This design was run with modified .lib files in place of the original ASAP7 PDK's. Gate delays, capacitances and power were changed (see the excerpt below), so these are not the results of the original ASAP7. The PDK's .lef, .gds and wire RC files are unchanged.

$ cat config.mk
export PLATFORM = asap7
export DESIGN_NAME = clk_div_meter
export DESIGN_NICKNAME = d
export VERILOG_FILES = /design/src/rtl/clk_div_meter_pkg.sv /design/src/rtl/clk_div_meter_sync_edge_det.sv /design/src/rtl/clk_div_meter.sv
export SDC_FILE = /design/constraint.sdc
export NUM_CORES = 1
export LEC_CHECK = 0
export BUFFER_PORTS_ARGS = -buffer_cell BUFx2_ASAP7_75t_R
export CAP_MARGIN = 0
export CORE_ASPECT_RATIO = 1.5
export CORE_UTILIZATION = 59
export CORNER = WC
export CTS_CLUSTER_DIAMETER = 25
export DETAILED_ROUTE_END_ITERATION = 16
export PLACE_DENSITY_LB_ADDON = 0.05
export SLEW_MARGIN = 0
export SYNTH_ARGS = -nofsm -noshare
export SYNTH_HDL_FRONTEND = slang
export SYNTH_HIERARCHICAL = 1
export SYNTH_MINIMUM_KEEP_SIZE = 0
export SYNTH_SLANG_ARGS = --single-unit
export WC_NLDM_LIB_FILES = /design/modified/asap7sc7p5t_AO_RVT_SS_nldm_211120.lib /design/modified/asap7sc7p5t_INVBUF_RVT_SS_nldm_220122.lib /design/modified/asap7sc7p5t_OA_RVT_SS_nldm_211120.lib /design/modified/asap7sc7p5t_SIMPLE_RVT_SS_nldm_211120.lib /design/modified/asap7sc7p5t_SEQ_RVT_SS_nldm_220123.lib
$ cat constraint.sdc
# times in ps, capacitances in fF
create_clock -name clk -period 870 [get_ports clk]
set_input_delay 43.5 -clock clk [delete_from_list [all_inputs] [get_ports clk]]
set_output_delay 43.5 -clock clk [all_outputs]
set_load 2 [all_outputs]
$ cat src/rtl/clk_div_meter_pkg.sv
`default_nettype none
// ---------------------------------------------------------------------------
// clk_div_meter_pkg - meter state type and period tolerance compare. Rev 1.0
// ---------------------------------------------------------------------------
package clk_div_meter_pkg;

  localparam int MAX_W = 32;

  typedef logic [MAX_W-1:0] wide_t;

  typedef enum logic [1:0] {
    IDLE = 2'd0,
    HIGH = 2'd1,
    LOW  = 2'd2
  } state_t;

  // Absolute difference is formed two bits wider than the operands so it cannot wrap.
  function automatic logic period_match(input wide_t p, input wide_t e, input wide_t tol);
    logic [MAX_W+1:0] diff;
    diff = (p >= e) ? ({2'b00, p} - {2'b00, e}) : ({2'b00, e} - {2'b00, p});
    return diff <= {2'b00, tol};
  endfunction

endpackage
`default_nettype wire

$ cat src/rtl/clk_div_meter_sync_edge_det.sv
`default_nettype none
// ---------------------------------------------------------------------------
// sync_edge_det - multi-flop synchroniser with rise/fall detect. Rev 1.0
// ---------------------------------------------------------------------------
module sync_edge_det #(
  parameter int SYNC_STAGES = 2
) (
  input  logic clk,
  input  logic rst_n,
  input  logic d,
  output logic level,
  output logic rise,
  output logic fall
);

  logic [SYNC_STAGES-1:0] sync;
  logic                   level_d;

  always_ff @(posedge clk or negedge rst_n) begin
    if (!rst_n) begin
      sync    <= '0;
      level_d <= 1'b0;
    end else begin
      sync    <= {sync[SYNC_STAGES-2:0], d};
      level_d <= sync[SYNC_STAGES-1];
    end
  end

  assign level = sync[SYNC_STAGES-1];
  assign rise  = level & ~level_d;
  assign fall  = ~level & level_d;

endmodule
`default_nettype wire

$ cat src/rtl/clk_div_meter.sv
`default_nettype none
// ---------------------------------------------------------------------------
// clk_div_meter - measures high/low/period of a divided clock and tracks lock. Rev 1.0
// ---------------------------------------------------------------------------
module clk_div_meter
  import clk_div_meter_pkg::*;
#(
  parameter int W           = 8,
  parameter int SYNC_STAGES = 2,
  parameter int LOCK_CNT    = 4,
  parameter int TOL         = 0
) (
  input  logic         clk,
  input  logic         rst_n,
  input  logic         div_in,
  input  logic [W:0]   exp_period,
  output logic [W-1:0] high_len,
  output logic [W-1:0] low_len,
  output logic [W:0]   period,
  output logic         valid,
  output logic         locked,
  output logic         err,
  output logic         stalled
);

  localparam logic [W-1:0] RUN_MAX  = {W{1'b1}};
  localparam logic [W-1:0] RUN_ONE  = {{(W-1){1'b0}}, 1'b1};
  localparam logic [3:0]   LOCK_TGT = 4'(LOCK_CNT);

  logic         level;
  logic         rise;
  logic         fall;
  logic [W-1:0] run;
  logic [W-1:0] hi;
  logic [3:0]   mcnt;
  logic [3:0]   mcnt_inc;
  logic [W:0]   period_new;
  logic         match;
  state_t       state;

  sync_edge_det #(
    .SYNC_STAGES(SYNC_STAGES)
  ) u_sync (
    .clk  (clk),
    .rst_n(rst_n),
    .d    (div_in),
    .level(level),
    .rise (rise),
    .fall (fall)
  );

  assign period_new = {1'b0, hi} + {1'b0, run};
  assign match      = period_match(wide_t'(period_new), wide_t'(exp_period), wide_t'(TOL));
  assign mcnt_inc   = (mcnt == LOCK_TGT) ? mcnt : mcnt + 4'd1;

  always_ff @(posedge clk or negedge rst_n) begin
    if (!rst_n) begin
      run      <= '0;
      hi       <= '0;
      mcnt     <= '0;
      state    <= IDLE;
      high_len <= '0;
      low_len  <= '0;
      period   <= '0;
      valid    <= 1'b0;
      locked   <= 1'b0;
      err      <= 1'b0;
      stalled  <= 1'b0;
    end else begin
      valid <= 1'b0;
      err   <= 1'b0;

      if (rise || fall) begin
        run <= RUN_ONE;
      end else if (run != RUN_MAX) begin
        run <= run + RUN_ONE;
      end

      if (rise) begin
        stalled <= 1'b0;
      end

      case (state)
        IDLE: begin
          if (rise) begin
            state <= HIGH;
          end
        end
        HIGH: begin
          if (fall) begin
            hi    <= run;
            state <= LOW;
          end else if (run == RUN_MAX && level) begin
            state   <= IDLE;
            stalled <= 1'b1;
            locked  <= 1'b0;
            mcnt    <= '0;
          end
        end
        LOW: begin
          if (rise) begin
            high_len <= hi;
            low_len  <= run;
            period   <= period_new;
            valid    <= 1'b1;
            state    <= HIGH;
            if (match) begin
              mcnt   <= mcnt_inc;
              locked <= (mcnt_inc == LOCK_TGT);
            end else begin
              mcnt   <= '0;
              locked <= 1'b0;
              err    <= 1'b1;
            end
          end else if (run == RUN_MAX && !level) begin
            state   <= IDLE;
            stalled <= 1'b1;
            locked  <= 1'b0;
            mcnt    <= '0;
          end
        end
        default: state <= IDLE;
      endcase
    end
  end

endmodule
`default_nettype wire

$ cat asap7_excerpts/config.mk
# Some lines of asap7/config.mk
# A value set with ?= is a default, which the design's own settings replace.
export DONT_USE_CELLS          = *x1p*_ASAP7* *xp*_ASAP7*
export DONT_USE_CELLS          += SDF* ICG*
export PLACE_DENSITY ?= 0.60
export MIN_ROUTING_LAYER       ?= M2
export MIN_CLK_ROUTING_LAYER   ?= M4
export MAX_ROUTING_LAYER       ?= M7
$ cat asap7_excerpts/tech.lef
# Some lines of asap7/lef/asap7_tech_1x_201209.lef
LAYER M1
  TYPE ROUTING ;
  DIRECTION VERTICAL ;
  PITCH 0.036 ;
  WIDTH 0.018 ;
END M1
LAYER M2
  TYPE ROUTING ;
  DIRECTION HORIZONTAL ;
  WIDTH 0.018 ;
  PITCH 0.045 0.036 ;
END M2
LAYER M3
  TYPE ROUTING ;
  DIRECTION VERTICAL ;
  PITCH 0.036 ;
  WIDTH 0.018 ;
END M3
LAYER M4
  TYPE ROUTING ;
  DIRECTION HORIZONTAL ;
  PITCH 0.048 ;
  WIDTH 0.024 ;
END M4
LAYER M5
  TYPE ROUTING ;
  DIRECTION VERTICAL ;
  PITCH 0.048 ;
  WIDTH 0.024 ;
END M5
LAYER M6
  TYPE ROUTING ;
  DIRECTION HORIZONTAL ;
  PITCH 0.064 ;
  WIDTH 0.032 ;
END M6
LAYER M7
  TYPE ROUTING ;
  DIRECTION VERTICAL ;
  PITCH 0.064 ;
  WIDTH 0.032 ;
  TYPE ROUTING ;
  DIRECTION VERTICAL ;
END M7
# Some lines of asap7/lef/asap7sc7p5t_28_R_1x_220121a.lef
SITE asap7sc7p5t
  CLASS CORE ;
  SIZE 0.054 BY 0.270 ;
END asap7sc7p5t
$ cat asap7_excerpts/setRC.tcl
# Some lines of asap7/setRC.tcl
# kohm/um and fF/um, for estimates until the routed wires are extracted.
set_layer_rc -layer M2 -resistance 4.62311E-02 -capacitance 1.84542E-01
set_layer_rc -layer M3 -resistance 3.63251E-02 -capacitance 1.53955E-01
set_layer_rc -layer M4 -resistance 2.03083E-02 -capacitance 1.89434E-01
set_layer_rc -layer M5 -resistance 1.93005E-02 -capacitance 1.71593E-01
set_layer_rc -layer M6 -resistance 1.18619E-02 -capacitance 1.76146E-01
set_layer_rc -layer M7 -resistance 1.25311E-02 -capacitance 1.47030E-01
set_wire_rc -signal -resistance 3.23151E-02 -capacitance 1.73323E-01
set_wire_rc -clock -resistance 5.13971E-02 -capacitance 1.44549E-01
$ cat asap7_excerpts/modified/cells.lib
/* modified .lib: these are not the original PDK's values */
/* Excerpt of the modified library that the flow read. It holds, for a selection of cell families,
   the type with the most instances after synthesis (run 1). It also covers part of the worst setup
   path after layout (run 1). Some of that path's arcs have their delay table, with only the index
   points near the path's slews and loads. Of an arc's conditions, only those that set its delay on
   the path are kept. The other tables are samples, cut to their first index points. All files have
   the units and conditions of the first. Other cells, attributes and tables are omitted. */
/* /design/modified/asap7sc7p5t_AO_RVT_SS_nldm_211120.lib (modified) */
library (asap7sc7p5t_AO_RVT_SS_nldm_211120) {
  delay_model : table_lookup;
  capacitive_load_unit (1,ff);
  leakage_power_unit : "1pW";
  time_unit : "1ps";
  voltage_unit : "1V";
  input_threshold_pct_fall : 50;
  input_threshold_pct_rise : 50;
  nom_voltage : 0.63;
  output_threshold_pct_fall : 50;
  output_threshold_pct_rise : 50;
  slew_lower_threshold_pct_fall : 10;
  slew_lower_threshold_pct_rise : 10;
  slew_upper_threshold_pct_fall : 90;
  slew_upper_threshold_pct_rise : 90;
  lu_table_template (delay_template_7x7_x1) {
    variable_1 : input_net_transition;
    variable_2 : total_output_net_capacitance;
  }
  cell (AOI21x1_ASAP7_75t_R) {
    area : 0.11664;
    leakage_power () {
      value : 777.771;
    }
    pin (Y) {
      direction : output;
      function : "(!A1 * !B) + (!A2 * !B)";
      timing () {
        related_pin : "A1";
        timing_sense : negative_unate;
        timing_type : combinational;
        cell_rise (delay_template_7x7_x1) {
          index_1 ("5, 10, 20");
          index_2 ("0.36, 0.72");
          values ( \
            "11.2014, 13.4875", \
            "12.3071, 14.6098", \
            "14.3996, 16.8148" \
          );
        }
      }
    }
    pin (A1) {
      direction : input;
      capacitance : 1.36917;
      rise_capacitance : 1.35768;
      fall_capacitance : 1.36917;
    }
    pin (A2) {
      direction : input;
      capacitance : 1.17752;
      rise_capacitance : 1.17752;
      fall_capacitance : 1.17453;
    }
    pin (B) {
      direction : input;
      capacitance : 1.41825;
      rise_capacitance : 1.41825;
      fall_capacitance : 1.41544;
    }
  }
}
/* /design/modified/asap7sc7p5t_INVBUF_RVT_SS_nldm_220122.lib (modified) */
library (asap7sc7p5t_INVBUF_RVT_SS_nldm_211120) {
  lu_table_template (delay_template_7x7_x1) {
    variable_1 : input_net_transition;
    variable_2 : total_output_net_capacitance;
  }
  cell (BUFx2_ASAP7_75t_R) {
    area : 0.0729;
    leakage_power () {
      value : 1112.68;
    }
    pin (Y) {
      direction : output;
      function : "A";
      timing () {
        related_pin : "A";
        timing_sense : positive_unate;
        timing_type : combinational;
        cell_fall (delay_template_7x7_x1) {
          index_1 ("40, 80");
          index_2 ("1.44, 2.88, 5.76");
          values ( \
            "49.5866, 55.3604, 65.1177", \
            "63.3468, 69.5032, 79.636" \
          );
        }
      }
    }
    pin (A) {
      direction : input;
      capacitance : 0.51663;
      rise_capacitance : 0.51663;
      fall_capacitance : 0.516502;
    }
  }
  cell (INVx1_ASAP7_75t_R) {
    area : 0.04374;
    leakage_power () {
      value : 523.297;
    }
    pin (Y) {
      direction : output;
      function : "!A";
      timing () {
        related_pin : "A";
        timing_sense : negative_unate;
        timing_type : combinational;
        cell_rise (delay_template_7x7_x1) {
          index_1 ("5, 10, 20");
          index_2 ("0.72, 1.44");
          values ( \
            "12.2213, 17.9867", \
            "14.3978, 20.2029", \
            "18.7083, 24.6354" \
          );
        }
      }
    }
    pin (A) {
      direction : input;
      capacitance : 0.723457;
      rise_capacitance : 0.723457;
      fall_capacitance : 0.72264;
    }
  }
}
/* /design/modified/asap7sc7p5t_OA_RVT_SS_nldm_211120.lib (modified) */
library (asap7sc7p5t_OA_RVT_SS_nldm_211120) {
  lu_table_template (delay_template_7x7_x1) {
    variable_1 : input_net_transition;
    variable_2 : total_output_net_capacitance;
  }
  power_lut_template (power_template_7x7_x1) {
    variable_1 : input_transition_time;
    variable_2 : total_output_net_capacitance;
  }
  cell (OA21x2_ASAP7_75t_R) {
    area : 0.10206;
    leakage_power () {
      value : 1397.58;
    }
    pin (Y) {
      direction : output;
      function : "(A1 * B) + (A2 * B)";
      timing () {
        related_pin : "A1";
        timing_sense : positive_unate;
        timing_type : combinational;
        cell_rise (delay_template_7x7_x1) {
          index_1 ("5, 10, 20");
          index_2 ("1.44, 2.88");
          values ( \
            "46.5038, 55.4392", \
            "48.8617, 57.8094", \
            "54.1783, 63.0833" \
          );
        }
      }
      internal_power () {
        related_pin : "B";
        when : "(!A1 * A2)";
        rise_power (power_template_7x7_x1) {
          index_1 ("5, 10, 20");
          index_2 ("1.44, 2.88, 5.76");
          values ( \
            "0.10324, 0.107776, 0.112001", \
            "0.101796, 0.106172, 0.11047", \
            "0.0993563, 0.103318, 0.107611" \
          );
        }
      }
    }
    pin (A1) {
      direction : input;
      capacitance : 0.518135;
      rise_capacitance : 0.513414;
      fall_capacitance : 0.518135;
    }
    pin (A2) {
      direction : input;
      capacitance : 0.548353;
      rise_capacitance : 0.548353;
      fall_capacitance : 0.547566;
    }
    pin (B) {
      direction : input;
      capacitance : 0.536924;
      rise_capacitance : 0.536924;
      fall_capacitance : 0.530802;
    }
  }
}
/* /design/modified/asap7sc7p5t_SIMPLE_RVT_SS_nldm_211120.lib (modified) */
library (asap7sc7p5t_SIMPLE_RVT_SS_nldm_211120) {
  lu_table_template (delay_template_7x7_x1) {
    variable_1 : input_net_transition;
    variable_2 : total_output_net_capacitance;
  }
  power_lut_template (power_template_7x7_x1) {
    variable_1 : input_transition_time;
    variable_2 : total_output_net_capacitance;
  }
  cell (AND2x2_ASAP7_75t_R) {
    area : 0.08748;
    leakage_power () {
      value : 1174.4;
    }
    pin (Y) {
      direction : output;
      function : "(A * B)";
    }
    pin (A) {
      direction : input;
      capacitance : 0.393796;
      rise_capacitance : 0.393796;
      fall_capacitance : 0.384696;
    }
    pin (B) {
      direction : input;
      capacitance : 0.431541;
      rise_capacitance : 0.431101;
      fall_capacitance : 0.431541;
    }
  }
  cell (AND2x4_ASAP7_75t_R) {
    area : 0.1458;
    pin (Y) {
      direction : output;
      function : "(A * B)";
      timing () {
        related_pin : "B";
        timing_sense : positive_unate;
        timing_type : combinational;
        cell_rise (delay_template_7x7_x1) {
          index_1 ("20, 40");
          index_2 ("2.88, 5.76, 11.52");
          values ( \
            "51.6836, 60.8176, 77.0682", \
            "61.7257, 70.8419, 87.0762" \
          );
        }
      }
    }
    pin (A) {
      direction : input;
      capacitance : 0.838475;
      rise_capacitance : 0.838475;
      fall_capacitance : 0.821274;
    }
    pin (B) {
      direction : input;
      capacitance : 0.805088;
      rise_capacitance : 0.804614;
      fall_capacitance : 0.805088;
    }
  }
  cell (MAJx2_ASAP7_75t_R) {
    area : 0.13122;
    leakage_power () {
      value : 1291.51;
    }
    pin (Y) {
      direction : output;
      function : "(A * B) + (A * C) + (B * C)";
      timing () {
        related_pin : "A";
        timing_sense : positive_unate;
        timing_type : combinational;
        cell_rise (delay_template_7x7_x1) {
          index_1 ("5, 10");
          index_2 ("1.44, 2.88");
          values ( \
            "33.9297, 40.2315", \
            "35.5619, 41.8461" \
          );
        }
      }
    }
    pin (A) {
      direction : input;
      capacitance : 0.589233;
      rise_capacitance : 0.58893;
      fall_capacitance : 0.589233;
    }
    pin (B) {
      direction : input;
      capacitance : 1.109;
      rise_capacitance : 1.1001;
      fall_capacitance : 1.109;
    }
    pin (C) {
      direction : input;
      capacitance : 0.935578;
      rise_capacitance : 0.935578;
      fall_capacitance : 0.933769;
    }
  }
  cell (NAND2x1_ASAP7_75t_R) {
    area : 0.08748;
    leakage_power () {
      value : 744.527;
    }
    pin (Y) {
      direction : output;
      function : "(!A) + (!B)";
      timing () {
        related_pin : "A";
        timing_sense : negative_unate;
        timing_type : combinational;
        cell_rise (delay_template_7x7_x1) {
          index_1 ("5, 10, 20");
          index_2 ("0.72, 1.44");
          values ( \
            "18.4174, 24.2573", \
            "20.4404, 26.3304", \
            "24.7931, 30.6474" \
          );
        }
      }
    }
    pin (A) {
      direction : input;
      capacitance : 1.12838;
      rise_capacitance : 1.12838;
      fall_capacitance : 1.08875;
    }
    pin (B) {
      direction : input;
      capacitance : 1.12782;
      rise_capacitance : 1.12771;
      fall_capacitance : 1.12782;
    }
  }
  cell (NOR2x1_ASAP7_75t_R) {
    area : 0.08748;
    leakage_power () {
      value : 1000.87;
    }
    pin (Y) {
      direction : output;
      function : "(!A * !B)";
    }
    pin (A) {
      direction : input;
      capacitance : 0.902597;
      rise_capacitance : 0.876568;
      fall_capacitance : 0.902597;
    }
    pin (B) {
      direction : input;
      capacitance : 0.917428;
      rise_capacitance : 0.917428;
      fall_capacitance : 0.915774;
    }
  }
  cell (NOR2x2_ASAP7_75t_R) {
    area : 0.1458;
    pin (Y) {
      direction : output;
      function : "(!A * !B)";
      timing () {
        related_pin : "B";
        timing_sense : negative_unate;
        timing_type : combinational;
        cell_rise (delay_template_7x7_x1) {
          index_1 ("80, 160");
          index_2 ("2.88, 5.76, 11.52");
          values ( \
            "36.2339, 50.5693, 72.5398", \
            "45.2216, 64.4894, 93.717" \
          );
        }
      }
    }
    pin (A) {
      direction : input;
      capacitance : 1.73772;
      rise_capacitance : 1.6882;
      fall_capacitance : 1.73772;
    }
    pin (B) {
      direction : input;
      capacitance : 1.85013;
      rise_capacitance : 1.85013;
      fall_capacitance : 1.84771;
    }
  }
  cell (OR2x2_ASAP7_75t_R) {
    area : 0.08748;
    pin (Y) {
      direction : output;
      function : "(A) + (B)";
      timing () {
        related_pin : "B";
        timing_sense : positive_unate;
        timing_type : combinational;
        cell_rise (delay_template_7x7_x1) {
          index_1 ("40, 80");
          index_2 ("2.88, 5.76");
          values ( \
            "64.7376, 79.2864", \
            "80.8732, 95.5605" \
          );
        }
      }
    }
    pin (A) {
      direction : input;
      capacitance : 0.572371;
      rise_capacitance : 0.562218;
      fall_capacitance : 0.572371;
    }
    pin (B) {
      direction : input;
      capacitance : 0.589053;
      rise_capacitance : 0.589053;
      fall_capacitance : 0.587836;
    }
  }
  cell (OR3x1_ASAP7_75t_R) {
    area : 0.08748;
    leakage_power () {
      value : 564.818;
    }
    pin (Y) {
      direction : output;
      function : "(A) + (B) + (C)";
      timing () {
        related_pin : "B";
        timing_sense : positive_unate;
        timing_type : combinational;
        cell_fall (delay_template_7x7_x1) {
          index_1 ("40, 80");
          index_2 ("1.44, 2.88, 5.76");
          values ( \
            "83.2596, 96.7446, 120.031", \
            "94.8413, 108.809, 132.288" \
          );
        }
      }
    }
    pin (A) {
      direction : input;
      capacitance : 0.664507;
      rise_capacitance : 0.664507;
      fall_capacitance : 0.663611;
    }
    pin (B) {
      direction : input;
      capacitance : 0.618193;
      rise_capacitance : 0.610214;
      fall_capacitance : 0.618193;
    }
    pin (C) {
      direction : input;
      capacitance : 0.618823;
      rise_capacitance : 0.608013;
      fall_capacitance : 0.618823;
    }
  }
  cell (TIEHIx1_ASAP7_75t_R) {
    area : 0.04374;
    leakage_power () {
      value : 0.654542;
    }
    pin (H) {
      direction : output;
      function : "1";
    }
  }
  cell (XNOR2x2_ASAP7_75t_R) {
    area : 0.16038;
    leakage_power () {
      value : 1738.38;
    }
    pin (Y) {
      direction : output;
      function : "(A * B) + (!A * !B)";
      internal_power () {
        related_pin : "B";
        when : "!A";
        rise_power (power_template_7x7_x1) {
          index_1 ("5, 10");
          index_2 ("1.44, 2.88, 5.76");
          values ( \
            "0.345383, 0.350311, 0.355081", \
            "0.342223, 0.347047, 0.351835" \
          );
        }
      }
    }
    pin (A) {
      direction : input;
      capacitance : 0.956322;
      rise_capacitance : 0.95546;
      fall_capacitance : 0.956322;
    }
    pin (B) {
      direction : input;
      capacitance : 0.910318;
      rise_capacitance : 0.910318;
      fall_capacitance : 0.820067;
    }
  }
  cell (XOR2x2_ASAP7_75t_R) {
    area : 0.16038;
    pin (Y) {
      direction : output;
      function : "(A * !B) + (!A * B)";
      timing () {
        related_pin : "B";
        timing_sense : positive_unate;
        timing_type : combinational;
        when : "!A";
        cell_rise (delay_template_7x7_x1) {
          index_1 ("20, 40, 80");
          index_2 ("1.44, 2.88");
          values ( \
            "46.838, 54.398", \
            "52.9515, 60.4979", \
            "63.4302, 71.1244" \
          );
        }
      }
    }
    pin (A) {
      direction : input;
      capacitance : 0.89809;
      rise_capacitance : 0.830517;
      fall_capacitance : 0.89809;
    }
    pin (B) {
      direction : input;
      capacitance : 0.955225;
      rise_capacitance : 0.955225;
      fall_capacitance : 0.946741;
    }
  }
}
/* /design/modified/asap7sc7p5t_SEQ_RVT_SS_nldm_220123.lib (modified) */
library (asap7sc7p5t_SEQ_RVT_SS_nldm_220123) {
  lu_table_template (delay_template_7x7) {
    variable_1 : input_net_transition;
    variable_2 : total_output_net_capacitance;
  }
  power_lut_template (passive_power_template_7x1) {
    variable_1 : input_transition_time;
  }
  cell (DFFASRHQNx1_ASAP7_75t_R) {
    area : 0.37908;
    leakage_power () {
      value : 1561.71;
    }
    pin (QN) {
      direction : output;
      function : "IQN";
      timing () {
        related_pin : "CLK";
        timing_sense : non_unate;
        timing_type : rising_edge;
        cell_fall (delay_template_7x7) {
          index_1 ("40, 80");
          index_2 ("1.44, 2.88, 5.76");
          values ( \
            "142.988, 162.886, 191.629", \
            "158.46, 178.36, 207.133" \
          );
        }
      }
    }
    pin (CLK) {
      direction : input;
      capacitance : 0.390584;
      rise_capacitance : 0.390584;
      fall_capacitance : 0.390056;
      internal_power () {
        when : "(!D * !RESETN * !SETN * !QN)";
        rise_power (passive_power_template_7x1) {
          index_1 ("5, 10");
          values ( \
            "0.188919, 0.187519" \
          );
        }
      }
    }
    pin (D) {
      direction : input;
      capacitance : 0.47503;
      rise_capacitance : 0.47503;
      fall_capacitance : 0.469524;
    }
    pin (RESETN) {
      direction : input;
      capacitance : 0.633622;
      rise_capacitance : 0.633622;
      fall_capacitance : 0.630959;
    }
    pin (SETN) {
      direction : input;
      capacitance : 0.923769;
      rise_capacitance : 0.923769;
      fall_capacitance : 0.92331;
    }
    ff (IQN,IQNN) {
      clear : "!SETN";
      clocked_on : "CLK";
      next_state : "!D";
      preset : "!RESETN";
    }
  }
}
# results with the modified .lib
-- Yosys cells after proc, flatten, opt, wreduce, memory -nomap -nowiden
Index checks and enable logic that the tools add are counted.
- muxes and demuxes: 33
- add/subtract/negate cells: 5
- bitwise gates (word level): 4
- equal/unequal tests: 11
- reduce and logical (&&, ||, !) cells: 11
- magnitude comparators: 2
- operators with widths (operator ; number):
    34-bit by 1-bit <= comparator with 1-bit output (second input constant) ; 1
    34-bit 2-to-1 mux ; 1
    4-bit 2-to-1 mux ; 6
    9-bit by 9-bit subtractor with 10-bit output ; 2
    8-bit 2-to-1 mux ; 2
    1-bit 2-to-1 mux ; 15
    2-bit 2-to-1 mux ; 5
    8-bit by 8-bit adder with 9-bit output ; 1
    9-bit greater-or-equal comparator ; 1
    8-bit by 1-bit adder with 8-bit output (second input constant) ; 1
    4-bit by 3-bit equality test with 1-bit output (second input constant) ; 2
    8-bit equality test (second input constant) ; 1
    8-bit != test (second input constant) ; 1
    4-bit case mux with 2 select lines ; 1
    2-bit != test (second input constant) ; 3
    3-bit != test (second input constant) ; 2
    2-bit case mux with 3 select lines ; 1
    4-bit by 1-bit adder with 4-bit output (second input constant) ; 1
    1-bit case mux with 2 select lines ; 2
    2-bit AND reduction ; 2
    4-bit AND reduction ; 1
    2-bit nonzero test ; 2
    3-bit AND reduction ; 1
    1-bit AND ; 2
    7 further kinds ; 9
- bits of input ports: 12
- word-level logic and storage cells: 79
- flip-flop bits (word level): 54

-- Logic depth before layout (Yosys ltp)
Gate-level depths: netlist (run 1).
- word-level depth: 7
- mapped depth: 10

-- Modules after synthesis
Netlist (run 1), hierarchy kept.
- by module, submodules not included (module ; times used ; area an instance (µm²) ; cells each ; seq. area each (µm²)):
    clk_div_meter ; 1 ; 43.084 ; 297 ; 19.333
    sync_edge_det ; 1 ; 1.545 ; 8 ; 1.137

-- Worst setup path after synthesis (run 1)
OpenSTA, ideal clock, no wires.
- path kind: reg2reg
- from: register hi[1]
- to: register locked
- slack: 83.6 ps
- data arrival time: 736.7 ps
- buffers on the path: 0
- stages on the path, launching flop included: 10
- data required time: 820.4 ps
- cells stage by stage: DFFASRHQNx1 -> INVx1 -> FAx1 -> XNOR2x2 -> XNOR2x2 -> XOR2x2 -> AND3x1 -> AND5x1 -> AND2x2 -> AO32x1
- cells in the longest elaborated chain, start to end: 7
- elaborated cells between the ends (all ways): 9
- those cells by class: 3 x add/sub; 2 x order compare; 4 x mux
- RTL lines (what ; RTL line ; source):
    start, declared ; clk_div_meter.sv:34 ; logic [W-1:0] hi;
    start signal, assigned ; clk_div_meter.sv:91 ; hi <= run;
    8-bit by 8-bit adder with 9-bit output (*) ; clk_div_meter.sv:52 ; assign period_new = {1'b0, hi} + {1'b0, run};
    9-bit by 9-bit subtractor with 10-bit output / 9-bit greater-or-equal comparator (equally long branches) ; clk_div_meter_pkg.sv:20 ; diff = (p >= e) ? ({2'b00, p} - {2'b00, e}) : ({2'b00, e} - {2'b00, p});
    34-bit 2-to-1 mux (*) ; clk_div_meter_pkg.sv:20 ;
    34-bit by 1-bit <= comparator with 1-bit output (*) ; clk_div_meter_pkg.sv:21 ; return diff <= {2'b00, tol};
    1-bit 2-to-1 mux (*) ; clk_div_meter.sv:107 ; if (match) begin
    1-bit 2-to-1 mux (*) ; clk_div_meter.sv:101 ; if (rise) begin
    1-bit case mux with 2 select lines (*) ; clk_div_meter.sv:83 ; case (state)
    end signal, assigned ; clk_div_meter.sv:109 ; locked <= (mcnt_inc == LOCK_TGT);
    end, declared ; clk_div_meter.sv:21 ; output logic locked,
Mark *: on every way between the ends. The rest lies on a longest branch, timed or not.
A chain may end at the register's enable or synchronous reset.

-- Worst setup path after layout (run 1)
- from: register run[1]
- to: register run[5]
- cells in the longest elaborated chain, start to end: 3
- elaborated cells between the ends (all ways): 5
- those cells by class: 1 x add/sub; 1 x eq/ne; 2 x mux; 1 x reduce/logical
- RTL lines (what ; RTL line ; source):
    start, declared ; clk_div_meter.sv:33 ; logic [W-1:0] run;
    start signal, assigned ; clk_div_meter.sv:76 ; run <= run + RUN_ONE;
    8-bit by 1-bit adder with 8-bit output ; clk_div_meter.sv:76 ;
    8-bit 2-to-1 mux ; clk_div_meter.sv:75 ; end else if (run != RUN_MAX) begin
    8-bit 2-to-1 mux ; clk_div_meter.sv:73 ; if (rise || fall) begin
Parallel ways exist; a longest one is shown, timed or not. The select of a mux whose other input is x is not followed.

-- Use of the excerpt's cells after synthesis (run 1)
- instances and area (cell type ; number ; area of all instances (µm²)):
    DFFASRHQNx1 ; 54 ; 20.470
    INVx1 ; 43 ; 1.881
    NAND2x1 ; 27 ; 2.362
    OA21x2 ; 25 ; 2.552
    AND2x2 ; 21 ; 1.837
    BUFx2 ; 19 ; 1.385
    XNOR2x2 ; 16 ; 2.566
    XOR2x2 ; 12 ; 1.925
    AOI21x1 ; 10 ; 1.166
    OR3x1 ; 10 ; 0.875
    OR2x2 ; 7 ; 0.612
    NOR2x1 ; 5 ; 0.437
    MAJx2 ; 4 ; 0.525
    AND2x4 ; 2 ; 0.292
    TIEHIx1 ; 2 ; 0.087
    NOR2x2 ; 1 ; 0.146
    other types (20) ; 47 ; 5.511
    all cells ; 305 ; 44.629

-- Worst setup path after layout (run 1), arc by arc
With extracted wires. A load is pins plus wire; the timer also models wire resistance, so a delay can differ from the table's value at that load.
- path kind: reg2reg
- launch clock arrival: 108.2 ps
- arcs (cell type ; pins ; edge in and out ; wire delay to the input (ps) ; slew at the input (ps) ; load capacitance (fF) ; cell delay (ps) ; arrival at the output (ps)):
    DFFASRHQNx1 ; CLK -> QN ; rise -> fall ; 0.0 ; 79.5 ; 2.49 ; 172.7 ; 280.9
    BUFx2 ; A -> Y ; fall -> fall ; 0.1 ; 79.2 ; 5.18 ; 76.9 ; 358.0
    OR3x1 ; B -> Y ; fall -> fall ; 0.9 ; 45.0 ; 2.52 ; 94.6 ; 453.5
    OR5x1 ; E -> Y ; fall -> fall ; 0.4 ; 59.5 ; 4.80 ; 164.2 ; 618.1
    NOR2x2 ; B -> Y ; fall -> rise ; 0.5 ; 106.7 ; 4.37 ; 47.3 ; 665.8
    OR2x2 ; B -> Y ; rise -> rise ; 0.1 ; 65.2 ; 3.42 ; 77.6 ; 743.5
    OR3x1 ; C -> Y ; rise -> rise ; 0.3 ; 48.4 ; 1.56 ; 59.3 ; 803.1
    XOR2x2 ; B -> Y ; rise -> rise ; 0.1 ; 43.0 ; 0.86 ; 50.7 ; 853.9
    AND2x4 ; B -> Y ; rise -> rise ; 0.1 ; 20.1 ; 0.51 ; 44.2 ; 898.2
- data arrival time: 898.2 ps
- data required time: 947.2 ps
- slack: 49.0 ps

# results with the modified .lib
==> results.toml, run 1 <==
[outcome]
outcome = "finished clean"

[global_routing]
overflow = 0
grt-busiest-layer = "M3"
grt_max_degree = 44
grt_pass1_wl_um = 1260
grt_pass1_vias = 2791
grt_use_m3 = 0.197
grt_util_all_layers = 0.0866
use_m4 = 0.0208
use_m2 = 0.174

[yosys]
synth_compound_area_frac = 0.160
synthAdderAreaFrac = 0.0163
synth_area_leader_cell = "DFFASRHQNx1"
yosys-top-cells-area = "DFFASRHQNx1 (46%), XNOR2x2 (5.7%), OA21x2 (5.7%)"
synth_top_area_frac = 0.459
yosys_warnings = 33
netlist_area_um2 = 44.6
ys_types = 36
syn_area_per_cell_um2 = 0.146
synthCells = 305
yosysSeqAreaShare = 0.459
synth-simple-area-share = 0.176
synth_comb_area_leader = "simple AND/OR/NAND/NOR gates"
ys_top_cells_by_count = "DFFASRHQNx1 (54), INVx1 (43), NAND2x1 (27)"
async_flop_share = 1.00
synth_seq_cells = 54
ys_dominant_reg_cell = "DFFASRHQNx1"
synth.most_common_cell = "DFFASRHQNx1"
synth-xor-area-share = 0.105

[finish]
multiInputGateArea_um2 = 20.4
register_area_um2 = 20.5
syn_to_final_growth_pct = 18.6
fillers = 420
nNetsFinal = 421
antenna_cells = 0
drive_above_1_share = 0.424
stdcell_count = 486

[pwr]
vdd_drop_max_mv = 1.19
powerDensity_nw_per_um2 = 4040
p_total_w = 0.000214
total_leakage_power_nw = 261

[route]
wire_per_inst_um = 1.55
routed_wl_um = 753
drtIter0Drc = 60
final_antenna_net_count = 0
num_vias = 2870
drc = 0
drt-vias-per-instance = 5.91
detailedRoute.firstPassIterationCount = 5

[sta]
rsz0062_at_grt = "false"
period_minus_slack_ps = 821
post-route-period-util = 0.944
fmax_ghz = 1.22
slew_headroom = 0.304
setup_viol = 0
slew_viol_final = 0
fin_skew_ps = 11.3
finalWorstSetupSlack_ps = 49.0
tightest_slew_ps = 223
setup-tns-final_ps = 0
finalHoldViolations = 0

[worst_setup_path]
crit_start = "run[1]$_DFFE_PN0P_"
critPathCaptureType = "register"
cp.buffers_inverters = 1
timing.critical_path.slowest_cell_delay_ps = 173
r2r_end = "run[5]$_DFFE_PN0P_"
cp.depth = 8
critPathRequiredTime_ps = 947
timing.rr.start = "run[1]$_DFFE_PN0P_"
crit_path_end = "run[5]$_DFFE_PN0P_"
cp-start-kind = "register"
crit_fanout = 5
worstPathArrival_ps = 898
cp_slowest_cell = "DFFASRHQNx1"
crit_type = "reg -> reg"
crit_chain = "BUFx2 > OR3x1 > OR5x1 > NOR2x2 > OR2x2 > OR3x1 > XOR2x2 > AND2x4"
reg2reg_setup_slack_ps = 49
rr_worst_depth = 8
path_common_cell = "OR3x1"
path_delay_family = "simple AND/OR/NAND/NOR gates"

[clocking]
cts_sinks = 54
clk_path_buf_depth = 2
cts_resized = 0
cts_setup_buffers = 0
clk_latency_ps = 109
cts_buffers = 5
root_buffer = "BUFx2"
clk_transition_reported_paths_ps = 81
tritoncts = "done"
cts_hold_buffers = 6
cts_max_level = 2

[run]
cap_violations = 0

[floorplan]
design.portCount = 41
die_x_um = 9.10
initial_core_util = 0.599
dieArea_um2 = 115
coreArea_um2 = 74.5
die_y_um = 12.7
core.rowCount = 39

[placement]
gp_congestion = 0.539
hpwl_um = 602
placed_cells = 472
dp_slack_ps = 64.0
io_buffer_count = 40

[worst_hold_path]
min_path_type = "in -> async"
==> placed cells by master, fill, tap and decap left out, types with 2 or more instances in the layout <==
cell type and instances:
AO22x1 2, DFFASRHQNx1 54, OA211x2 6, AND2x4 2, AOI21x1 10, TIEHIx1 54, OR5x1 2, BUFx2 69
OR3x1 10, AO21x1 9, MAJx2 4, OAI21x1 2, INVx1 42, OA21x2 25, XNOR2x2 16, XOR2x2 12
OR2x2 7, NAND2x1 27, OR4x1 3, AND2x2 21, AO32x1 3, AND3x1 6, NOR2x1 5
==> worst min-delay path, delay by kind of cell <==
kind / cells / cell delay, ps
buffers and inverters: 4 / 179
==> routing by layer <==
layer  wire length [µm]  vias to the layer above
M2                  247                     1601
M6                    0                        0
M7                    0                        -
M4                   49                       34
M5                   25                        0
M3                  431                      119
M1                    -                     1116
==> report_power, final <==
part           switching (W)  leakage [nW]  internal (W)   total, W
combinational      0.0000597           208     0.0000518   0.000112
clock              0.0000158          5.25    0.00000487  0.0000207
sequential         0.0000119          47.9     0.0000696  0.0000815
==> state kept, by name (all words and copies together), names as in the netlist <==
signal / cells
low_len: 8
valid: 1
high_len: 8
err: 1
run: 8
u_sync/sync: 2
u_sync/level_d: 1
state: 2
hi: 8
stalled: 1
period: 9
locked: 1
mcnt: 4
==> worst min-delay path by stage <==
stage	from	endpoint	slack, ps	depth (start not counted)
final	rst_n	err$_DFF_PN0_	24	4
after CTS	div_in	u_sync/sync[0]$_DFF_PN0_	4	4
after detailed placement	div_in	u_sync/sync[0]$_DFF_PN0_	50	1
after global placement	div_in	u_sync/sync[0]$_DFF_PN0_	50	1
after floorplan	rst_n	err$_DFF_PN0_	4	0
after global routing	rst_n	high_len[2]$_DFFE_PN0P_	25	4
==> through the flow <==
step	util	area, µm²	hold WS, ps
after floorplan	-	46.9	3.95
after global placement	0.696	51.8	50.4
after detailed placement	0.696	51.8	50.5
after CTS	0.710	52.9	4.12
after global routing	0.711	52.9	25.2
final	0.711	52.9	24.1
==> cell families (layout without fill, tap and decap cells) <==
kind of cell | after synthesis | in the layout
AND/OR/NAND/NOR | 86 | 86
adder cells (fa/ha/maj) | 5 | 5
buffers and inverters | 66 | 117
other | 2 | 54
AO/OA/AOI/OAI | 63 | 63
flip-flops | 54 | 54
XOR/XNOR | 29 | 29
==> area by class of cell <==
class,instances,share of cell area
clock inverter,1,0.00110
timing repair buffer,66,0.0920
inverter,44,0.0377
tap,78,0.0430
multi-input combinational,183,0.385
clock buffer,6,0.0102
tie,54,0.0446
sequential,54,0.387
(Power assumes the default switching activity.)
==> run 2: changes to the inputs <==
- REMOVE_ABC_BUFFERS: not set -> 1
# results with the modified .lib
==> run 2 against run 1 <==
Net effect:
- worst setup slack worse by 12 ps
- sequential power barely moved
- count of clock-buffer cells in the layout up 1
- die area stayed put
- clock power is 16% higher
- cell count increased by 0.21%
- critical endpoint unchanged
- largest cell class unchanged
- highest routed layer unchanged
==> results.toml, run 2 (same netlist as run 1, synthesis figures left out) <==
[route]
final_antenna_net_count = 0
m2_length_um = 255
drt-vias-per-instance = 5.84
wire_per_inst_um = 1.52
dr_wl_m4_um = 49
drc = 0
dr_wl_m3_um = 411
num_vias = 2845
drtIter0Drc = 52
detailedRoute.firstPassIterationCount = 4
routed_wl_um = 742

[worst_hold_path]
min_path_type = "in -> async"

[floorplan]
coreArea_um2 = 74.5
die_y_um = 12.7
die_x_um = 9.10
dieArea_um2 = 115
design.portCount = 41
core.rowCount = 39
initial_core_util = 0.599

[worst_setup_path]
reg2reg_setup_slack_ps = 37
crit_fanout = 5
critPathCaptureType = "register"
worstPathArrival_ps = 910
crit_type = "reg -> reg"
critPathRequiredTime_ps = 948
cp-start-kind = "register"

[clocking]
clk_path_buf_depth = 2
clk_transition_reported_paths_ps = 83
cts_sinks = 54
cts_setup_buffers = 0
cts_buffers = 5
root_buffer = "BUFx2"
cts_max_level = 2
tritoncts = "done"
clk_latency_ps = 111

[sta]
rsz0062_at_grt = "false"
slew_viol_final = 0
fin_skew_ps = 12.5
tightest_slew_ps = 227
finalHoldViolations = 0
post-route-period-util = 0.957
period_minus_slack_ps = 833
fmax_ghz = 1.20
setup-tns-final_ps = 0
hold-worst-slack_ps = 15.9
slew_headroom = 0.291
setup_viol = 0

[finish]
drive_above_1_share = 0.425
final_common_cell = "BUFx2"
mostFrequentLayoutCells = "BUFx2 (70), DFFASRHQNx1 (54), TIEHIx1 (54), INVx1 (42), NAND2x1 (27)"
final_area_um2 = 53.1
antenna_cells = 0
fillers = 430
syn_to_final_growth_pct = 19.0
nNetsFinal = 421
stdcell_count = 487
largest_reg_flops = 9
utilization = 0.713
regMostFlops = "period"

[placement]
placement.cell_area_um2 = 51.8
placed_cells = 472
gp_congestion = 0.536
hpwl_um = 578
io_buffer_count = 40

[outcome]
outcome = "finished clean"

[pwr]
powerDensity_nw_per_um2 = 4080
total_leakage_power_nw = 263
vdd_drop_max_mv = 1.36

[global_routing]
grt_pass1_vias = 2691
overflow = 0
grt_max_degree = 31
grt_util_all_layers = 0.0842
grt_pass1_wl_um = 1230

[run]
cap_violations = 0
## run 2: power breakdown
group	internal [W]	total [W]	switching, W
combinational	0.0000517	0.000112	0.0000597
clock	0.00000767	0.0000240	0.0000163
sequential	0.0000696	0.0000812	0.0000115
## run 2: critical path, stage by stage, from the launching register on
cell	delay (ps)
DFFASRHQNx1	194
BUFx2	78
OR3x1	87
OR5x1	163
NOR2x2	47
OR2x2	76
OR3x1	59
XOR2x2	50
AND2x4	45
## run 2: cell type report
cell class	instances	area [µm²]	share of cell area
multi-input cells	183	20.4	0.383
repair buffers	66	4.83	0.0908
inverters	44	2.00	0.0376
tie cells	54	2.36	0.0445
clock inverters	1	0.0583	0.00110
clock buffers	7	0.773	0.0145
well taps	78	2.27	0.0428
flip-flops and latches	54	20.5	0.385
## run 2: path summary, 6_finish.rpt
check	start	cells past startpoint	end
hold / removal	rst_n	4	low_len[6]$_DFFE_PN0P_
min in group clk	div_in	5	u_sync/sync[0]$_DFF_PN0_
setup reg to reg	run[1]$_DFFE_PN0P_	8	run[5]$_DFFE_PN0P_
setup / recovery	run[1]$_DFFE_PN0P_	8	run[5]$_DFFE_PN0P_
max in group asynchronous	rst_n	4	run[5]$_DFFE_PN0P_
hold reg to reg	u_sync/sync[0]$_DFF_PN0_	1	u_sync/sync[1]$_DFF_PN0_
## run 2: metal layers
| metal | vias to the layer above | global-route usage | part of all wire |
|---|---|---|---|
| M1 | 1117 | - | - |
| M2 | 1559 | 0.172 | 0.34 |
| M3 | 136 | 0.186 | 0.55 |
| M4 | 33 | 0.0211 | 0.066 |
| M5 | 0 | 0.0301 | 0.036 |
| M6 | 0 | 0 | 0 |
| M7 | - | 0 | 0 |
## run 2: timing repair
item | 4_1_cts | 5_1_grt
hold buffers | 7 | 0
gates resized for setup | 0 | 0
hold endpoints to repair | 25 | 0
setup endpoints to repair | 0 | 0
## run 2: through the flow
stage | power [W] | setup WS [ps]
2_1_floorplan | 0.000170 | -279
3_3_place_gp | 0.000194 | 70.5
3_5_place_dp | 0.000195 | 56.5
4_1_cts | 0.000219 | 35.9
5_1_grt | 0.000227 | 13.6
6_report | 0.000217 | 37.3
